--- config.mk ---
export PLATFORM = ihp-sg13g2
export DESIGN_NAME = depremuat_buf
export DESIGN_NICKNAME = d
export VERILOG_FILES = /design/src/rtl/depremuat_buf.sv
export SDC_FILE = /design/constraint.sdc
export NUM_CORES = 2
export LEC_CHECK = 0
export BUFFER_PORTS_ARGS = -buffer_cell sg13g2_buf_2
export CAP_MARGIN = 20
export CORE_ASPECT_RATIO = 1.75
export CORE_MARGIN = 20
export CORE_UTILIZATION = 56
export CTS_CLUSTER_SIZE = 7
export DETAILED_ROUTE_END_ITERATION = 16
export PLACE_DENSITY = 0.79
export SYNTH_ARGS = -nofsm -noshare
export SYNTH_HDL_FRONTEND = slang
export SYNTH_SLANG_ARGS = --single-unit
--- constraint.sdc ---
create_clock -name clk -period 1.61 [get_ports clk]
set_input_delay 0.2415 -clock clk [delete_from_list [all_inputs] [get_ports clk]]
set_output_delay 0.2415 -clock clk [all_outputs]
set_load 0.01 [all_outputs]
--- src/rtl/depremuat_buf.sv ---
// Ping-pong row reorder buffer: takes 4..32 coefficients in even-first butterfly order,
// four per beat, and replays each row in natural coefficient order, four per beat.
module depremuat_buf (
    input  logic               clk,
    input  logic               rst_n,
    input  logic               i_valid,
    output logic               i_ready,
    input  logic [1:0]         i_size,
    input  logic signed [27:0] i_0,
    input  logic signed [27:0] i_1,
    input  logic signed [27:0] i_2,
    input  logic signed [27:0] i_3,
    output logic               o_valid,
    output logic               o_last,
    output logic [1:0]         o_size,
    output logic signed [27:0] o_0,
    output logic signed [27:0] o_1,
    output logic signed [27:0] o_2,
    output logic signed [27:0] o_3
);

    localparam logic [1:0] ST_EMPTY    = 2'd0;
    localparam logic [1:0] ST_FILLING  = 2'd1;
    localparam logic [1:0] ST_FULL     = 2'd2;
    localparam logic [1:0] ST_DRAINING = 2'd3;

    function automatic logic [2:0] last_beat(input logic [1:0] sz);
        case (sz)
            2'd0:    last_beat = 3'd0;
            2'd1:    last_beat = 3'd1;
            2'd2:    last_beat = 3'd3;
            default: last_beat = 3'd7;
        endcase
    endfunction

    logic [1:0]         state_reg [2];
    logic [1:0]         bsize_reg [2];
    logic               wsel_reg;
    logic               rsel_reg;
    logic [2:0]         wcnt_reg;
    logic [2:0]         rcnt_reg;
    logic signed [27:0] mem [2][32];

    logic signed [27:0] din   [4];
    logic signed [27:0] rdata [4];
    logic [4:0]         waddr [4];
    logic [1:0]         wsize;
    logic [4:0]         whalf;
    logic               wr_en;
    logic               wlast;
    logic               rd_act;
    logic               rlast;

    assign din[0] = i_0;
    assign din[1] = i_1;
    assign din[2] = i_2;
    assign din[3] = i_3;

    // Size comes from the live input only on the first beat; later beats use the latched value.
    assign wsize   = (wcnt_reg == 3'd0) ? i_size : bsize_reg[wsel_reg];
    assign whalf   = 5'd2 << wsize;
    assign i_ready = (state_reg[wsel_reg] == ST_EMPTY) || (state_reg[wsel_reg] == ST_FILLING);
    assign wr_en   = i_valid && i_ready;
    assign wlast   = (wcnt_reg == last_beat(wsize));

    assign rd_act  = (state_reg[rsel_reg] == ST_FULL) || (state_reg[rsel_reg] == ST_DRAINING);
    assign rlast   = (rcnt_reg == last_beat(bsize_reg[rsel_reg]));

    // Each lane scatters its permuted position to the natural index, so reads are linear.
    generate
        for (genvar gi = 0; gi < 4; gi++) begin : g_lane
            logic [4:0] pos;
            logic [4:0] pos_hi;
            assign pos    = {wcnt_reg, 2'(gi)};
            assign pos_hi = pos - whalf;
            assign waddr[gi] = (pos < whalf) ? {pos[3:0], 1'b0} : {pos_hi[3:0], 1'b1};
            assign rdata[gi] = mem[rsel_reg][{rcnt_reg, 2'(gi)}];
        end
    endgenerate

    always_ff @(posedge clk) begin
        if (wr_en) begin
            for (int k = 0; k < 4; k++) begin
                mem[wsel_reg][waddr[k]] <= din[k];
            end
        end
    end

    always_ff @(posedge clk or negedge rst_n) begin
        if (!rst_n) begin
            state_reg[0] <= ST_EMPTY;
            state_reg[1] <= ST_EMPTY;
            bsize_reg[0] <= 2'd0;
            bsize_reg[1] <= 2'd0;
            wsel_reg     <= 1'b0;
            rsel_reg     <= 1'b0;
            wcnt_reg     <= 3'd0;
            rcnt_reg     <= 3'd0;
            o_valid      <= 1'b0;
            o_last       <= 1'b0;
            o_size       <= 2'd0;
            o_0          <= '0;
            o_1          <= '0;
            o_2          <= '0;
            o_3          <= '0;
        end else begin
            // Write and read sides never touch the same bank on one edge: their state sets are disjoint.
            if (wr_en) begin
                if (wcnt_reg == 3'd0) begin
                    bsize_reg[wsel_reg] <= i_size;
                end
                if (wlast) begin
                    state_reg[wsel_reg] <= ST_FULL;
                    wcnt_reg            <= 3'd0;
                    wsel_reg            <= ~wsel_reg;
                end else begin
                    state_reg[wsel_reg] <= ST_FILLING;
                    wcnt_reg            <= wcnt_reg + 3'd1;
                end
            end

            if (rd_act) begin
                o_valid <= 1'b1;
                o_last  <= rlast;
                o_size  <= bsize_reg[rsel_reg];
                o_0     <= rdata[0];
                o_1     <= rdata[1];
                o_2     <= rdata[2];
                o_3     <= rdata[3];
                if (rlast) begin
                    state_reg[rsel_reg] <= ST_EMPTY;
                    rcnt_reg            <= 3'd0;
                    rsel_reg            <= ~rsel_reg;
                end else begin
                    state_reg[rsel_reg] <= ST_DRAINING;
                    rcnt_reg            <= rcnt_reg + 3'd1;
                end
            end else begin
                o_valid <= 1'b0;
                o_last  <= 1'b0;
            end
        end
    end

endmodule
==> out/metrics.yaml <==
run_status:
  status: "finished with violations"
  violations: "negative setup slack"
routing:
  wl_mm: 491
  dr.first_iter.drc_count: 8109
  via_per_inst: 7.29
  wl_metal4_mm: 68.9
  dr_wl_metal3_mm: 176
  wl_per_cell_microns: 44.1
  vias: 81174
  drc_errors: 0
  postRouteAntennaNets: 0
  wl_metal2_mm: 245
  drt_first_pass_iters: 5
critical_path:
  endpoint_kind: "flip-flop"
  crit_required_ns: 1.90
  rrSetupSlack_ns: -0.41
  critPathKind: "flip-flop to flip-flop"
  path_max_fanout: 8
  arrival_ns: 2.31
  cp-start-kind: "flip-flop"
power:
  p_sw_share_pct: 27.2
  comb_power_share_pct: 35.4
  peakVddDrop_v: 0.0500
  p_clk_share_pct: 22.1
  p_int_uw: 171000
  seqPwrFrac_pct: 42.4
  p_per_area_mw_per_mm2: 1030
  p_sw_uw: 63900
  leakage_uw: 7.74
placed_design:
  preCtsSetupSlack_ns: -0.522
  dp.final_hpwl_mm: 341
  port_buffers: 233
  gp_congestion: 0.553
  dp.cells: 10553
logic_synthesis:
  avgSynthCellArea_sq_um: 22.3
  synthCells: 7896
  synth_warnings: 1
  synth-main-ff-cell: "dfrbpq_1"
  synth_cell_types: 40
  yosys_register_bits: 1922
  syn_area_sq_mm: 0.176
  yosysSeqAreaShare_pct: 53.4
clocking:
  root_buffer: "buf_16"
  cts_sinks: 1922
  cts_max_path_buffers: 4
  cts_inserted_buffers: 348
  insertion_delay_ns: 0.44
  htreeDepth: 6
  clk_pin_slew_ns: 0.03
  tritoncts: "built"
cells_and_area:
  final_util_pct: 72.8
  drive_gt1_share_pct: 15.5
  area_growth_pct: 28.9
  largest_reg_flops: 1792
  final_nets: 11196
  nFillCells: 10996
  instances_no_fill: 11128
grt:
  grt_max_degree: 9
  track_usage_pct: 16.4
  grt_pass1_vias: 77247
  grt_remaining_overflow: 0
  antenna_found_initial: 13
  grt_first_pass_wirelength_mm: 681
die:
  initial_core_util_pct: 56.5
  core_sq_mm: 0.312
  rows: 195
  num_io_pins: 234
  taps: 0
  dieArea_sq_mm: 0.363
  fp.dieW_microns: 464
  dieHeight_microns: 782
sta:
  rsz0062_at_grt: "yes"
  maxSlewHeadroom_pct: 85.0
  fin_tns_setup_ns: -442.14
  hold_viol: 0
  drv_slew: 0
  tightest_slew_ns: 0.377
  fin_crit_ns: 2.02
  fanout_violations: 0
  finalCritPeriodShare_pct: 125
  setup_viol: 1756
  setup_ws_ns: -0.410
  max_freq_mhz: 495
  fin_skew_ns: 0.0133
min_path:
  hold_path.class: "input pin to flip-flop"
job:
  maxCapViolations: 0
-- stage by stage --
| step | instance area, sq um | power, uW | hold WS [ns] |
|---|---|---|---|
| floorplan | 189000 | 146000 | 0.262 |
| CTS | 226000 | 230000 | 0.00207 |
| global route | 227000 | 241000 | 0.00548 |
| detailed placement | 202000 | 173000 | 0.276 |
| global placement | 202000 | 171000 | 0.273 |
| finish | 227000 | 235000 | 0.110 |
-- synthesized netlist by cell type, drive strengths merged (3+ instances only) --
library cell | n | share of area, %
nor2b | 12 | 0.070
a21o | 126 | 0.91
nor3 | 178 | 0.93
nand2b | 61 | 0.32
buf | 949 | 6.6
a22oi | 731 | 4.5
nand2 | 244 | 1.0
dfrbpq | 1922 | 53
and2 | 10 | 0.051
nand3b | 30 | 0.22
inv | 705 | 2.2
or2 | 33 | 0.17
nand4 | 9 | 0.056
o21ai | 376 | 1.9
mux2 | 1149 | 12
or3 | 143 | 1.0
a221oi | 63 | 0.52
and4 | 5 | 0.042
xnor2 | 3 | 0.025
a21oi | 51 | 0.27
nand3 | 335 | 1.7
mux4 | 519 | 11
nor2 | 238 | 1.0
-- routing by layer --
metal   vias up  track usage, %  share of wire, %
Metal1    35236               -                 -
Metal2    39136            42.9                50
Metal5        -          0.0455              0.33
Metal4      211            4.00                14
Metal3     6591            21.1                36
-- critical path: stages, from the launching register on --
cell and delay (ns):
dfrbpq_2 0.22, mux2_2 0.24, buf_1 0.10, buf_1 0.07, or3_1 0.17, a21o_1 0.17, buf_8 0.11, buf_1 0.09
buf_8 0.11, buf_8 0.10, buf_1 0.12, nor3_1 0.17, a21o_1 0.13, a22oi_1 0.07
-- cells by family after synthesis --
kind of cell / Yosys count / synth area share (%)
AOI/OAI and AO/OA: 1347 / 8.13
xor gates and xnor gates: 3 / 0.0247
buffers and inverters: 1654 / 8.78
DFF: 1922 / 53.4
muxes: 1668 / 23.0
other: 1 / 0.00412
and+or+nand+nor: 1301 / 6.63
-- cells in the final DEF, fill, tap and decap left out, types with 4 or more instances in the layout --
cell | synthesis | routed
dfrbpq_1 | 1922 | 1919
tiehi | 1 | 1792
mux2_1 | 1148 | 1145
a22oi_1 | 731 | 731
inv_1 | 703 | 703
buf_1 | 396 | 700
buf_16 | 11 | 606
mux4_1 | 519 | 519
buf_2 | 232 | 489
buf_8 | 184 | 421
o21ai_1 | 376 | 376
nand3_1 | 335 | 335
nand2_1 | 241 | 230
nor2_1 | 230 | 227
nor3_1 | 175 | 158
or3_1 | 143 | 142
buf_4 | 126 | 134
a21o_1 | 126 | 125
a221oi_1 | 63 | 63
nand2b_1 | 59 | 58
a21oi_1 | 49 | 46
dlygate4sd3_1 | 0 | 35
or2_1 | 33 | 33
nand3b_1 | 30 | 30
nor3_2 | 3 | 20
nand2_2 | 3 | 14
nor2_2 | 8 | 11
nand4_1 | 9 | 9
and2_1 | 10 | 9
nor2b_1 | 8 | 7
antennanp | 0 | 5
nor2b_2 | 4 | 5
a21oi_2 | 2 | 5
mux2_2 | 1 | 4
and4_1 | 4 | 4
-- final timing paths --
kind / start / end / depth (start not counted)
worst max-delay path: wsel_reg / mem[1][810] / 13
worst min-delay path: i_3[1] / mem[1][449] / 3
min in group asynchronous: rst_n / o_1[12] / 2
max in group asynchronous: rst_n / rcnt_reg[1] / 3
worst min register to register: o_2[2] / o_2[2] / 2
worst max register to register: wsel_reg / mem[1][810] / 13
-- layout make-up --
type | count | area (sq um) | share of cell area [%]
clock buffers | 394 | 17900 | 7.85
multi-input cells | 4319 | 66900 | 29.4
diodes | 5 | 27.2 | 0.0120
tie cells | 1792 | 13000 | 5.72
repair buffers | 1991 | 31600 | 13.9
flip-flops and latches | 1922 | 94200 | 41.4
inverters | 705 | 3840 | 1.69
-- power by group through the flow --
stage / Combinational (uW) / Clock (uW) / Sequential (uW)
3_5_place_dp: 74000 / 0 / 99400
2_1_floorplan: 49200 / 0 / 96300
3_3_place_gp: 72100 / 0 / 98400
6_report: 83200 / 52000 / 99700
4_1_cts: 79100 / 51400 / 99100
5_1_grt: 87100 / 53300 / 101000
-- repair_timing --
action	4_1_cts	5_1_grt
gates cloned	0	0
resized for setup	415	181
setup buffers	104	62
pin swaps	227	145
endpoints found under the setup margin	1740	1770
endpoints found under the hold margin	63	0
hold buffers	35	0
(Power assumes the default switching activity.)
